File: config.mk
export PLATFORM = ihp-sg13g2
export DESIGN_NAME = bit_stuffer_flat
export DESIGN_NICKNAME = d
export VERILOG_FILES = /design/src/rtl/usb_pkg.sv /design/src/rtl/bit_stuffer_if.sv /design/src/rtl/bit_stuffer_ones_counter.sv /design/src/rtl/bit_stuffer.sv /design/src/flat_wrapper.sv
export SDC_FILE = /design/constraint.sdc
export NUM_CORES = 1
export LEC_CHECK = 0
export BUFFER_PORTS_ARGS = -buffer_cell sg13g2_buf_2
export CAP_MARGIN = 20
export CORE_AREA = 25 25 88 91
export DETAILED_ROUTE_END_ITERATION = 10
export DIE_AREA = 0 0 113 116
export SLEW_MARGIN = 10
export SYNTH_ARGS = -nofsm -noshare
export SYNTH_HDL_FRONTEND = slang
export SYNTH_SLANG_ARGS = --single-unit
File: constraint.sdc
create_clock -name clock -period 0.8 [get_ports clock]
set_input_delay 0.12 -clock clock [delete_from_list [all_inputs] [get_ports clock]]
set_output_delay 0.12 -clock clock [all_outputs]
set_load 0.005 [all_outputs]
File: src/rtl/usb_pkg.sv
// usb_pkg
// Shared types and constants for the USB serial transmit path.
//   bs_state_t        : bit stuffer FSM states
//   STUFF_LEN_DEFAULT : consecutive 1s that force a stuffed 0
//   USB_DATA_W        : width of the serial data path
//   STUFF_CNT_W       : width of the per-packet stuffed-bit counter
package usb_pkg;

  typedef enum logic [1:0] {
    IDLE  = 2'd0,
    SEND  = 2'd1,
    STUFF = 2'd2
  } bs_state_t;

  localparam int STUFF_LEN_DEFAULT = 6;
  localparam int ONES_CNT_W_DEFAULT = 4;
  localparam int USB_DATA_W = 1;
  localparam int STUFF_CNT_W = 8;

  // Saturating increment so a pathological packet cannot wrap the count.
  function automatic logic [STUFF_CNT_W-1:0] sat_inc(input logic [STUFF_CNT_W-1:0] v);
    return (v == {STUFF_CNT_W{1'b1}}) ? v : v + 1'b1;
  endfunction

endpackage

File: src/rtl/bit_stuffer_if.sv
// bit_stuffer_if
// Serial stream bundle around the bit stuffer.
//   in_bit, in_valid  : serial packet+CRC stream from the CRC calculator
//   bs_ready          : stuffer accepts a bit this cycle
//   out_bit, out_valid: stuffed serial stream to the NRZI encoder
//   stuff_count       : stuffed bits in the current packet (BS_STUFF_CNT_EN only)
// Modports: master = upstream/downstream environment, slave = the stuffer.
interface bit_stuffer_if;

  logic in_bit;
  logic in_valid;
  logic bs_ready;
  logic out_bit;
  logic out_valid;
`ifdef BS_STUFF_CNT_EN
  logic [usb_pkg::STUFF_CNT_W-1:0] stuff_count;

  modport master (
    output in_bit, in_valid,
    input  bs_ready, out_bit, out_valid, stuff_count
  );

  modport slave (
    input  in_bit, in_valid,
    output bs_ready, out_bit, out_valid, stuff_count
  );
`else
  modport master (
    output in_bit, in_valid,
    input  bs_ready, out_bit, out_valid
  );

  modport slave (
    input  in_bit, in_valid,
    output bs_ready, out_bit, out_valid
  );
`endif

endinterface

File: src/rtl/bit_stuffer_ones_counter.sv
// bs_ones_counter
// Run-length counter of consecutive accepted 1s.
//   clock, reset_n : clock, async active-low reset
//   clear          : restart the run (accepted 0, stuffed cycle, packet gap)
//   incr           : an accepted 1 extends the run
//   hit_next       : this increment completes a run of STUFF_LEN 1s
// The run is cleared on the stuffed cycle, so count never exceeds STUFF_LEN.
module bs_ones_counter
  import usb_pkg::*;
#(
  parameter int STUFF_LEN = STUFF_LEN_DEFAULT,
  parameter int CNT_W     = ONES_CNT_W_DEFAULT
) (
  input  logic clock,
  input  logic reset_n,
  input  logic clear,
  input  logic incr,
  output logic hit_next
);

  logic [CNT_W-1:0] count;

  always_ff @(posedge clock or negedge reset_n) begin
    if (!reset_n) begin
      count <= '0;
    end else if (clear) begin
      count <= '0;
    end else if (incr) begin
      count <= count + 1'b1;
    end
  end

  // Looks one increment ahead so the FSM can enter STUFF on the same edge
  // that accepts the last 1 of the run.
  assign hit_next = incr && (count == CNT_W'(STUFF_LEN - 1));

endmodule

File: src/rtl/bit_stuffer.sv
// bit_stuffer
// USB transmit bit stuffer between the CRC calculator and the NRZI encoder.
// Inserts a 0 after every STUFF_LEN consecutive 1s, holding off upstream
// for the one stuffed cycle.
//   clock    : system clock, rising edge
//   reset_n  : asynchronous active-low reset
//   bus      : bit_stuffer_if.slave (in_bit/in_valid/bs_ready in,
//              out_bit/out_valid out, stuff_count when enabled)
// Optional feature macro: BS_STUFF_CNT_EN adds the 8-bit saturating
// per-packet stuffed-bit counter on bus.stuff_count.
//
// state | meaning
// IDLE  | between packets, ready; first valid bit starts a packet
// SEND  | passing bits through, counting consecutive 1s
// STUFF | run of STUFF_LEN 1s completed; emit a 0, upstream held off
module bit_stuffer
  import usb_pkg::*;
#(
  parameter int STUFF_LEN = STUFF_LEN_DEFAULT,
  parameter int CNT_W     = ONES_CNT_W_DEFAULT
) (
  input  logic          clock,
  input  logic          reset_n,
  bit_stuffer_if.slave  bus
);

  bs_state_t state;
  logic      out_bit_q;
  logic      out_valid_q;
  logic      accept;
  logic      cnt_clear;
  logic      cnt_incr;
  logic      hit_next;
`ifdef BS_STUFF_CNT_EN
  logic [STUFF_CNT_W-1:0] stuff_count_q;
`endif

  // Moore ready: no combinational path from in_valid.
  assign bus.bs_ready  = (state != STUFF);
  assign bus.out_bit   = out_bit_q;
  assign bus.out_valid = out_valid_q;
`ifdef BS_STUFF_CNT_EN
  assign bus.stuff_count = stuff_count_q;
`endif

  assign accept = bus.in_valid && (state != STUFF);

  // Any cycle without an accepted 1 ends the run: accepted 0, the stuffed
  // cycle and packet gaps all restart counting.
  always_comb begin
    cnt_clear = 1'b0;
    cnt_incr  = 1'b0;
    if (accept && bus.in_bit) begin
      cnt_incr = 1'b1;
    end else begin
      cnt_clear = 1'b1;
    end
  end

  bs_ones_counter #(
    .STUFF_LEN (STUFF_LEN),
    .CNT_W     (CNT_W)
  ) u_ones_counter (
    .clock    (clock),
    .reset_n  (reset_n),
    .clear    (cnt_clear),
    .incr     (cnt_incr),
    .hit_next (hit_next)
  );

  always_ff @(posedge clock or negedge reset_n) begin
    if (!reset_n) begin
      state       <= IDLE;
      out_bit_q   <= 1'b0;
      out_valid_q <= 1'b0;
`ifdef BS_STUFF_CNT_EN
      stuff_count_q <= '0;
`endif
    end else begin
      case (state)
        IDLE: begin
          if (bus.in_valid) begin
            out_bit_q   <= bus.in_bit;
            out_valid_q <= 1'b1;
            state       <= SEND;
`ifdef BS_STUFF_CNT_EN
            stuff_count_q <= '0;
`endif
          end else begin
            out_valid_q <= 1'b0;
          end
        end
        SEND: begin
          if (bus.in_valid) begin
            out_bit_q   <= bus.in_bit;
            out_valid_q <= 1'b1;
            if (hit_next) begin
              state <= STUFF;
            end
          end else begin
            out_valid_q <= 1'b0;
            state       <= IDLE;
          end
        end
        STUFF: begin
          // The stuffed 0 goes out even if the packet has just ended.
          out_bit_q   <= 1'b0;
          out_valid_q <= 1'b1;
          state       <= bus.in_valid ? SEND : IDLE;
`ifdef BS_STUFF_CNT_EN
          stuff_count_q <= sat_inc(stuff_count_q);
`endif
        end
        default: begin
          out_valid_q <= 1'b0;
          state       <= IDLE;
        end
      endcase
    end
  end

endmodule

File: src/flat_wrapper.sv
// flat-port wrapper written by rule: the top's interface ports become plain ports
module bit_stuffer_flat import usb_pkg::*;
#(
  parameter int STUFF_LEN = STUFF_LEN_DEFAULT,
  parameter int CNT_W     = ONES_CNT_W_DEFAULT
)
  (clock, reset_n, bus_in_bit, bus_in_valid, bus_bs_ready, bus_out_bit, bus_out_valid);
  bit_stuffer_if bus_i ();
  input  logic clock;
  input  logic reset_n;
  input wire logic [$bits(bus_i.in_bit)-1:0] bus_in_bit;
  input wire logic [$bits(bus_i.in_valid)-1:0] bus_in_valid;
  output wire logic [$bits(bus_i.bs_ready)-1:0] bus_bs_ready;
  output wire logic [$bits(bus_i.out_bit)-1:0] bus_out_bit;
  output wire logic [$bits(bus_i.out_valid)-1:0] bus_out_valid;
  assign bus_i.in_bit = bus_in_bit;
  assign bus_i.in_valid = bus_in_valid;
  assign bus_bs_ready = bus_i.bs_ready;
  assign bus_out_bit = bus_i.out_bit;
  assign bus_out_valid = bus_i.out_valid;
  bit_stuffer #(.STUFF_LEN(STUFF_LEN), .CNT_W(CNT_W)) u_core (.clock(clock), .reset_n(reset_n), .bus(bus_i));
endmodule
==> flow_summary.json, run 1 <==
{
  "hold_path.startpoint": "bus_in_valid",
  "taps": 0,
  "holdPathStages": 3,
  "wl_metal2_um": 554,
  "cpMaxStageDelayCell": "dfrbpq_2",
  "power.share.clock_pct": 20.4,
  "p_leak_nw": 207,
  "dr.pass1.iters": 3,
  "insertion_delay_ns": 0.15,
  "clock-sinks": 8,
  "tightest_slew_ns": 0.136,
  "p_seq_share_pct": 75.0,
  "synth_fp_nets": 36,
  "worstPathMaxFanout": 5,
  "stdcell_area_um2": 699,
  "r2r_slack_ns": 0.08,
  "syn_area_um2": 611,
  "synth_area_leaders": "dfrbpq_1, nor2_1, xor2_1, a21oi_1, and2_1",
  "dieArea_mm2": 0.0131,
  "crit_arrival_ns": 0.74,
  "critical_path.cell_chain": "nor2b_2 > nand4_1 > nor3_1",
  "required_ns": 0.81,
  "grt_pass1_wl_um": 1590,
  "worst_slack_ns": 0.0765,
  "area_growth_pct": 14.2,
  "ys_warn_count": 1,
  "initial_utilization_pct": 15.2,
  "r2r-end": "u_core.state[1]",
  "grt_pass1_vias": 244,
  "rows": 17,
  "power_density_mw_per_mm2": 1070,
  "cp_top_family": "simple AND/OR/NAND/NOR gates",
  "gp_congestion": 0.470,
  "cts_root_buf": "buf_2",
  "h-tree-depth": 1,
  "core_area_mm2": 0.00401,
  "drc": 0,
  "synth_seq_cells": 8,
  "min_period_ns": 0.724,
  "place_area_um2": 666,
  "metal4_length_um": 9,
  "r2r_cells": 3,
  "final_nets": 47,
  "setup_tns_ns": 0,
  "overflow": 0,
  "post_drt_wl_per_cell_um": 24.9,
  "dr.first_iter.drc_count": 9,
  "cts_buffers": 3,
  "cpPeakStageDelay_ns": 0.21,
  "tritoncts": "built",
  "fin_skew_ns": 0.00281,
  "fmax_mhz": 1380,
  "io-pin-count": 7,
  "cts_setup_buffers": 0,
  "diodes": 0,
  "grt_max_degree": 9,
  "vias_per_cell": 5.85,
  "relSlewSlack_pct": 94.6,
  "outcome": "finished, final reports clean",
  "synthCells": 32,
  "routed_wl_um": 1020,
  "ant_nets": 0,
  "synth_top_area_share_pct": 64.1,
  "antenna_found_initial": 0,
  "synth_top_cell_by_area": "dfrbpq_1",
  "setup.worst_path.class": "flop to flop",
  "path_buf_inv": 0,
  "die_w_um": 113,
  "intPower_mw": 0.643,
  "die_h_um": 116,
  "final_max_slew_viol_count": 0,
  "p_comb_share_pct": 4.6,
  "drv_fanout": 0,
  "place_ws_ns": 0.0712,
  "avgSynthCellArea_um2": 19.1,
  "worst_setup_path_end_kind": "flop",
  "hold_violations": 0,
  "period_share_pct": 90.4,
  "clockBufferDepth": 2,
  "portBuffers": 6,
  "worst_hold_path_type": "input port to flop",
  "min_to": "u_core.bus.out_valid",
  "wl_metal3_um": 456,
  "r2r_start": "u_core.state[0]",
  "maxCapViolCount": 0,
  "p_sw_share_pct": 13.8,
  "post_route_cells_drive_above_1_share_pct": 26.8,
  "p_switching_mw": 0.103,
  "maxUsedRoutingLayer": "Metal4",
  "finalSetupViolations": 0,
  "grt_usage_pct": 1.23,
  "synth_seq_area_share_pct": 64.1,
  "peakVddDrop_uv": 3850,
  "cp-start-kind": "flop",
  "cts.clk_slew.worst_paths_ns": 0.05,
  "vias": 240,
  "yosys.cell_types.count": 14,
  "hpwl_um": 803
}
final cells by class:
class | count | area (um^2)
sequential | 8 | 394
clock buffer | 3 | 27.2
inverter | 1 | 5.44
fill | 297 | 3310
timing repair buffer | 6 | 54.4
multi-input combinational | 23 | 218
through the flow:
step           util [%]  cells  hold WS, ns  power (mW)
6_report           17.4     41        0.169       0.746
3_3_place_gp       16.6     38        0.308       0.598
2_1_floorplan         -     32        0.217       0.578
5_1_grt            17.4     41        0.175       0.768
3_5_place_dp       16.6     38        0.309       0.599
4_1_cts            17.3     41        0.170       0.750
logic make-up after synthesis:
kind of cell | after synthesis | synth area share, %
XOR/XNOR | 3 | 7.12
AO/OA/AOI/OAI | 4 | 5.93
flip-flops | 8 | 64.1
buffers and inverters | 1 | 0.890
AND/OR/NAND/NOR | 16 | 22.0
worst min-delay path, stage by stage:
cell	delay, ns
buf_2	0.07
nor2_1	0.06
a21oi_1	0.04
metal layers:
layer,up-vias,global-route usage [%]
Metal2,107,2.57
Metal4,0,0
Metal5,-,0
Metal3,2,2.35
Metal1,131,-
flip-flops by register name, indices dropped and copies added, names as in the netlist:
register                     flops
u_core.u_ones_counter.count      4
u_core.state                     2
u_core.bus.out_bit               1
u_core.bus.out_valid             1
worst max path at each step:
| stage | startpoint | to | slack (ns) | cells after the start |
|---|---|---|---|---|
| 2_1_floorplan | u_core.state[0] | u_core.state[1] | 0.17 | 3 |
| 3_3_place_gp | u_core.state[0] | u_core.state[1] | 0.15 | 3 |
| 3_5_place_dp | u_core.state[0] | u_core.state[1] | 0.07 | 3 |
| 4_1_cts | u_core.state[0] | u_core.state[1] | 0.03 | 3 |
| 5_1_grt | u_core.u_ones_counter.count[3] | u_core.state[1] | -0.0001 | 3 |
| 6_report | u_core.state[0] | u_core.state[1] | 0.08 | 3 |
cells in the mapped netlist:
master and n:
xor2_1 2, nand4_1 1, a21oi_1 3, nor2_1 5, nand2_1 2, o21ai_1 1
nor2b_1 2, and2_1 2, nand2b_1 1, dfrbpq_1 8, nand3_1 2, nor3_1 1
xnor2_1 1, inv_1 1
layout by cell type (no fill, tap or decap), types with 2 or more instances in the layout:
cell type,n
a21oi_1,3
and2_1,2
buf_2,9
dfrbpq_1,7
nand2_1,2
nand3_1,2
nor2_1,5
xor2_1,2
repair_timing:
| item | in CTS | in global routing |
|---|---|---|
| resized for setup | 0 | 2 |
| endpoints found under the setup margin | 0 | 2 |
| hold buffers | 0 | 0 |
power by group through the flow:
stage	Clock, mW	Combinational, mW	Sequential (mW)
finish	0.152	0.0342	0.559
global route	0.169	0.0380	0.561
CTS	0.158	0.0345	0.558
detailed placement	0	0.0342	0.564
global placement	0	0.0338	0.564
floorplan	0	0.0149	0.563
(Power assumes the default switching activity.)
==> run 2: changes to the inputs <==
--- a/config.mk
+++ b/config.mk
@@ -8,6 +8,8 @@
 export BUFFER_PORTS_ARGS = -buffer_cell sg13g2_buf_2
 export CAP_MARGIN = 20
 export CORE_AREA = 25 25 88 91
+export CTS_BUF_LIST = sg13g2_buf_4 sg13g2_buf_8 sg13g2_buf_16
+export CTS_CLUSTER_DIAMETER = 40
 export DETAILED_ROUTE_END_ITERATION = 10
 export DIE_AREA = 0 0 113 116
 export SLEW_MARGIN = 10
==> run 2 against run 1 <==
Compared with the run above:
- combinational power hardly changed
- die area stayed put
- power is 8.9% higher
- via count is 1.3% higher
- sequential power hardly changed
- critical path type is now flop to primary output
- critical endpoint is now bus_bs_ready
- highest routed layer unchanged
==> flow_summary.json, run 2 (synthesis gave the netlist of run 1 again) <==
{
  "fillers": 298,
  "vias_per_cell": 5.93,
  "stdcell_area_um2": 715,
  "power_density_mw_per_mm2": 1140,
  "dr.first_iter.drc_count": 4,
  "min_period_ns": 0.722,
  "cts_setup_buffers": 0,
  "grt_max_degree": 9,
  "cts_buffers": 3,
  "vias": 243,
  "holdPathStages": 3,
  "final_cell_mix": "dfrbpq_1, buf_2, nor2_1",
  "r2r_cells": 3,
  "grt_pass1_wl_um": 1630,
  "dr.pass1.iters": 4,
  "required_ns": 0.68,
  "hold_buffers": 0,
  "post_route_cells_drive_above_1_share_pct": 26.8,
  "insertion_delay_ns": 0.16,
  "fmax_mhz": 1390,
  "gp_congestion": 0.470,
  "grt_pass1_vias": 242,
  "dieArea_mm2": 0.0131,
  "portBuffers": 6,
  "final_nets": 47,
  "diodes": 0,
  "core_area_mm2": 0.00401,
  "rsz0062_at_grt": "false",
  "grt_usage_pct": 1.25,
  "period_share_pct": 90.2,
  "place_area_um2": 666,
  "p_sw_share_pct": 12.9,
  "largest_reg_flops": 4,
  "tightest_slew_ns": 0.137,
  "finalSetupViolations": 0,
  "relSlewSlack_pct": 94.5,
  "maxCapViolCount": 0,
  "p_leak_nw": 206,
  "post_cts_resized": 0,
  "r2r-end": "u_core.state[1]",
  "fin_skew_ns": 0.00129,
  "taps": 0,
  "tritoncts": "built",
  "h-tree-depth": 1,
  "min_to": "u_core.bus.out_valid",
  "setup.worst_path.class": "flop to primary output",
  "cts_root_buf": "buf_4",
  "worst_setup_path_end_kind": "primary output",
  "cp-start-kind": "flop",
  "initial_utilization_pct": 15.2,
  "ant_nets": 0,
  "die_h_um": 116,
  "clockBufferDepth": 2,
  "top_register": "u_core.u_ones_counter.count",
  "final_common_cell": "dfrbpq_1",
  "setup_tns_ns": 0,
  "peakVddDrop_uv": 3100,
  "antenna_found_initial": 0,
  "p_seq_share_pct": 69.1,
  "intPower_mw": 0.707,
  "worstPathMaxFanout": 7,
  "overflow": 0,
  "worst_hold_path_type": "input port to flop",
  "drc": 0,
  "outcome": "finished, final reports clean",
  "area_growth_pct": 16.9,
  "hold_path.startpoint": "bus_in_valid",
  "hpwl_um": 803,
  "p_comb_share_pct": 4.2,
  "die_w_um": 113,
  "routed_wl_um": 1030,
  "final_max_slew_viol_count": 0,
  "r2r_slack_ns": 0.09,
  "power.share.clock_pct": 26.7,
  "r2r_start": "u_core.state[0]",
  "drv_fanout": 0,
  "clock-sinks": 8,
  "io-pin-count": 7,
  "post_drt_wl_per_cell_um": 25.2,
  "reg_top3": "u_core.u_ones_counter.count: 4 flops, u_core.state: 2 flops",
  "p_switching_mw": 0.105,
  "rows": 17,
  "hold_violations": 0,
  "cts.clk_slew.worst_paths_ns": 0.03,
  "crit_arrival_ns": 0.60
}
run 2: cell types whose count changed in the layout (fill, tap and decap cells not counted):
cell,before,now
buf_2,9,6
buf_4,0,3
run 2: worst max-delay path by stage:
stage	to	slack, ns	depth (start not counted)	start
after floorplan	u_core.state[1]	0.17	3	u_core.state[0]
after global placement	u_core.state[1]	0.15	3	u_core.state[0]
after detailed placement	u_core.state[1]	0.07	3	u_core.state[0]
after CTS	u_core.state[1]	0.03	3	u_core.state[0]
after global routing	u_core.state[1]	0.007	3	u_core.u_ones_counter.count[3]
final	bus_bs_ready	0.08	2	u_core.state[1]
run 2: final cells by class:
class | instances | area (um^2) | area share (%)
sequential | 8 | 394 | 55.1
multi-input combinational | 23 | 218 | 30.5
timing repair buffer | 6 | 54.4 | 7.61
clock buffer | 3 | 43.5 | 6.09
inverter | 1 | 5.44 | 0.761
run 2: power by group through the flow:
stage	combinational [mW]	clock (mW)	sequential, mW
global route	0.0381	0.237	0.563
floorplan	0.0149	0	0.563
detailed placement	0.0342	0	0.564
finish	0.0341	0.217	0.561
global placement	0.0338	0	0.564
CTS	0.0345	0.225	0.559
run 2: critical path: stages, from the launching register on:
cell and delay [ns]:
dfrbpq_1 0.24, nand2b_1 0.10, buf_2 0.09
run 2: metal layers:
| layer | global-route usage, % | vias up | wire (um) | share of wire, % |
|---|---|---|---|---|
| Metal5 | 0 | - | 0 | 0 |
| Metal4 | 0 | 0 | 5 | 0.48 |
| Metal3 | 2.35 | 2 | 457 | 44 |
| Metal2 | 2.67 | 109 | 572 | 55 |
| Metal1 | - | 132 | - | - |
run 2: metrics by stage:
step / util (%) / setup WS (ns) / instances / hold WS, ns / total power [mW]
final: 17.8 / 0.0780 / 41 / 0.159 / 0.812
after global routing: 17.8 / 0.00735 / 41 / 0.170 / 0.838
after CTS: 17.7 / 0.0309 / 41 / 0.161 / 0.819
after detailed placement: 16.6 / 0.0712 / 38 / 0.309 / 0.599
after global placement: 16.6 / 0.148 / 38 / 0.308 / 0.598
after floorplan: - / 0.168 / 32 / 0.217 / 0.578
==> run 3: changes to the inputs <==
--- a/config.mk
+++ b/config.mk
@@ -5,6 +5,7 @@
 export SDC_FILE = /design/constraint.sdc
 export NUM_CORES = 1
 export LEC_CHECK = 0
+export ABC_AREA = 1
 export BUFFER_PORTS_ARGS = -buffer_cell sg13g2_buf_2
 export CAP_MARGIN = 20
 export CORE_AREA = 25 25 88 91
==> run 3 against run 2 <==
Compared with the run above:
- flip-flop and latch count unchanged
- clock power increased by 3%
- power increased by 3.3%
- cell area increased by 12%
- non-clock buffer count unchanged
- global-route usage decreased by 0.11 points
- sequential share of layout area decreased by 6.1 points
- final cell count increased by 22%
- area after synthesis increased by 15%
- via count increased by 0.41%
- first-iteration DRC count decreased by 25%
- register-to-register slack improved by 0.09 ns
- highest routed layer unchanged
==> flow_summary.json, run 3 <==
{
  "outcome": "finished, final reports clean",
  "diodes": 0,
  "clock-sinks": 8,
  "final_cell_mix": "dfrbpq_1, nand2_2, buf_2",
  "cts_root_buf": "buf_4",
  "min_period_ns": 0.704,
  "drc": 0,
  "avgSynthCellArea_um2": 17.1,
  "tightest_slew_ns": 0.112,
  "ys.flop_type": "dfrbpq_1",
  "required_ns": 0.68,
  "fillers": 295,
  "path_buf_inv": 3,
  "critical_path.cell_chain": "inv_4 > nor2_2 > inv_2 > buf_2",
  "io-pin-count": 7,
  "ant_nets": 0,
  "stdcell_area_um2": 800,
  "synth_seq_area_share_pct": 55.8,
  "reg_top3": "u_core.u_ones_counter.count: 4 flops, u_core.state: 2 flops",
  "synthCells": 41,
  "fin_skew_ns": 0.000605,
  "tritoncts": "built",
  "crit_arrival_ns": 0.58,
  "wl_metal2_um": 552,
  "grt_max_degree": 9,
  "cts_buffers": 3,
  "vias": 244,
  "synth_most_common_cell": "dfrbpq_1",
  "synth_seq_cells": 8,
  "final_common_cell": "dfrbpq_1",
  "taps": 0,
  "largest_reg_flops": 4,
  "h-tree-depth": 1,
  "post_route_cells_drive_above_1_share_pct": 52.0,
  "die_w_um": 113,
  "synth_top_area_share_pct": 55.8,
  "dr.first_iter.drc_count": 3,
  "yosys.cell_types.count": 13,
  "post_cts_resized": 0,
  "syn_area_um2": 702,
  "cts_setup_buffers": 0,
  "setup_tns_ns": 0,
  "peakVddDrop_uv": 2290,
  "worstPathMaxFanout": 3,
  "wl_metal3_um": 414,
  "rsz0062_at_grt": "false",
  "power_density_mw_per_mm2": 1050,
  "ys_warn_count": 1,
  "drv_fanout": 0,
  "place_area_um2": 757,
  "portBuffers": 6,
  "dr.pass1.iters": 2,
  "dieArea_mm2": 0.0131,
  "grt_usage_pct": 1.14,
  "core_area_mm2": 0.00401,
  "cts.clk_slew.worst_paths_ns": 0.03,
  "fmax_mhz": 1420,
  "cpMaxStageDelayCell": "dfrbpq_1",
  "top_register": "u_core.u_ones_counter.count",
  "vias_per_cell": 4.88,
  "relSlewSlack_pct": 95.5,
  "area_growth_pct": 14.0,
  "synthTopCellsByCount": "dfrbpq_1, nand2_2, nor2_1, inv_1, nor2_2",
  "p_leak_nw": 202,
  "overflow": 0,
  "hold_buffers": 0,
  "insertion_delay_ns": 0.16,
  "cp-start-kind": "flop",
  "gp_congestion": 0.484,
  "grt_pass1_wl_um": 1520,
  "routed_wl_um": 980,
  "synth_fp_nets": 45,
  "maxCapViolCount": 0,
  "synth_area_leaders": "dfrbpq_1, nand2_2, nor2_2, nor2_1, nor3_2",
  "hold_violations": 0,
  "metal4_length_um": 13,
  "die_h_um": 116,
  "antenna_found_initial": 0,
  "post_drt_wl_per_cell_um": 19.6,
  "maxUsedRoutingLayer": "Metal4",
  "worst_setup_path_end_kind": "primary output",
  "synth_top_cell_by_area": "dfrbpq_1",
  "rows": 17,
  "cp_top_family": "flip-flops",
  "final_nets": 56,
  "finalSetupViolations": 0,
  "setup.worst_path.class": "flop to primary output",
  "initial_utilization_pct": 17.5,
  "worst_hold_path_type": "input port to flop",
  "clockBufferDepth": 2,
  "hpwl_um": 810,
  "cpPeakStageDelay_ns": 0.20,
  "period_share_pct": 88.0,
  "grt_pass1_vias": 271,
  "final_max_slew_viol_count": 0
}
## run 3: path summary, 6_finish.rpt
kind / from / end / slack (ns) / depth (start not counted)
max in group asynchronous: reset_n / u_core.u_ones_counter.count[3] / 0.57 / 1
min reg2reg: u_core.u_ones_counter.count[0] / u_core.u_ones_counter.count[0] / 0.29 / 1
max reg2reg: u_core.u_ones_counter.count[0] / u_core.state[0] / 0.18 / 5
max: u_core.state[1] / bus_bs_ready / 0.1 / 4
min: bus_in_bit / u_core.bus.out_bit / 0.15 / 3
min in group asynchronous: reset_n / u_core.state[0] / 0.21 / 1
## run 3: per-stage QoR
stage | power (mW) | std cells | utilization (%) | hold WS, ns | setup WS [ns]
2_1_floorplan | 0.599 | 41 | - | 0.217 | 0.226
3_3_place_gp | 0.620 | 47 | 18.9 | 0.284 | 0.187
3_5_place_dp | 0.622 | 47 | 18.9 | 0.286 | 0.172
4_1_cts | 0.847 | 50 | 20.0 | 0.145 | 0.0855
5_1_grt | 0.869 | 50 | 20.0 | 0.150 | 0.0477
6_report | 0.839 | 50 | 20.0 | 0.146 | 0.0962
## run 3: power by group
group,switching (mW),internal (mW)
clock,0.0874,0.137
sequential,0.00717,0.559
combinational,0.0270,0.0215
## run 3: layout make-up
cell class | count | area, um^2 | area share (%)
Multi-Input combinational cell | 25 | 252 | 31.5
Sequential cell | 8 | 392 | 49.0
Clock buffer | 3 | 43.5 | 5.44
Timing Repair Buffer | 6 | 54.4 | 6.80
Inverter | 8 | 58.1 | 7.26
## run 3: per-layer routing
layer | vias to the layer above | GRT usage (%)
Metal1 | 147 | -
Metal2 | 95 | 2.81
Metal3 | 2 | 1.85
Metal4 | 0 | 0
Metal5 | - | 0
## run 3: worst reg2reg max path, delay by kind of cell (launching register included)
| kind | cells | stage delay (ns) |
|---|---|---|
| AND/OR/NAND/NOR | 5 | 0.30 |
| flip-flops | 1 | 0.21 |
## run 3: kinds of logic (layout without fill, tap and decap cells)
logic type / count (synthesis) / count (layout) / share of synthesized area, %
buffers and inverters: 8 / 17 / 8.27
flip-flops: 8 / 8 / 55.8
AND/OR/NAND/NOR: 23 / 23 / 32.6
XOR/XNOR: 1 / 1 / 2.07
AO/OA/AOI/OAI: 1 / 1 / 1.29
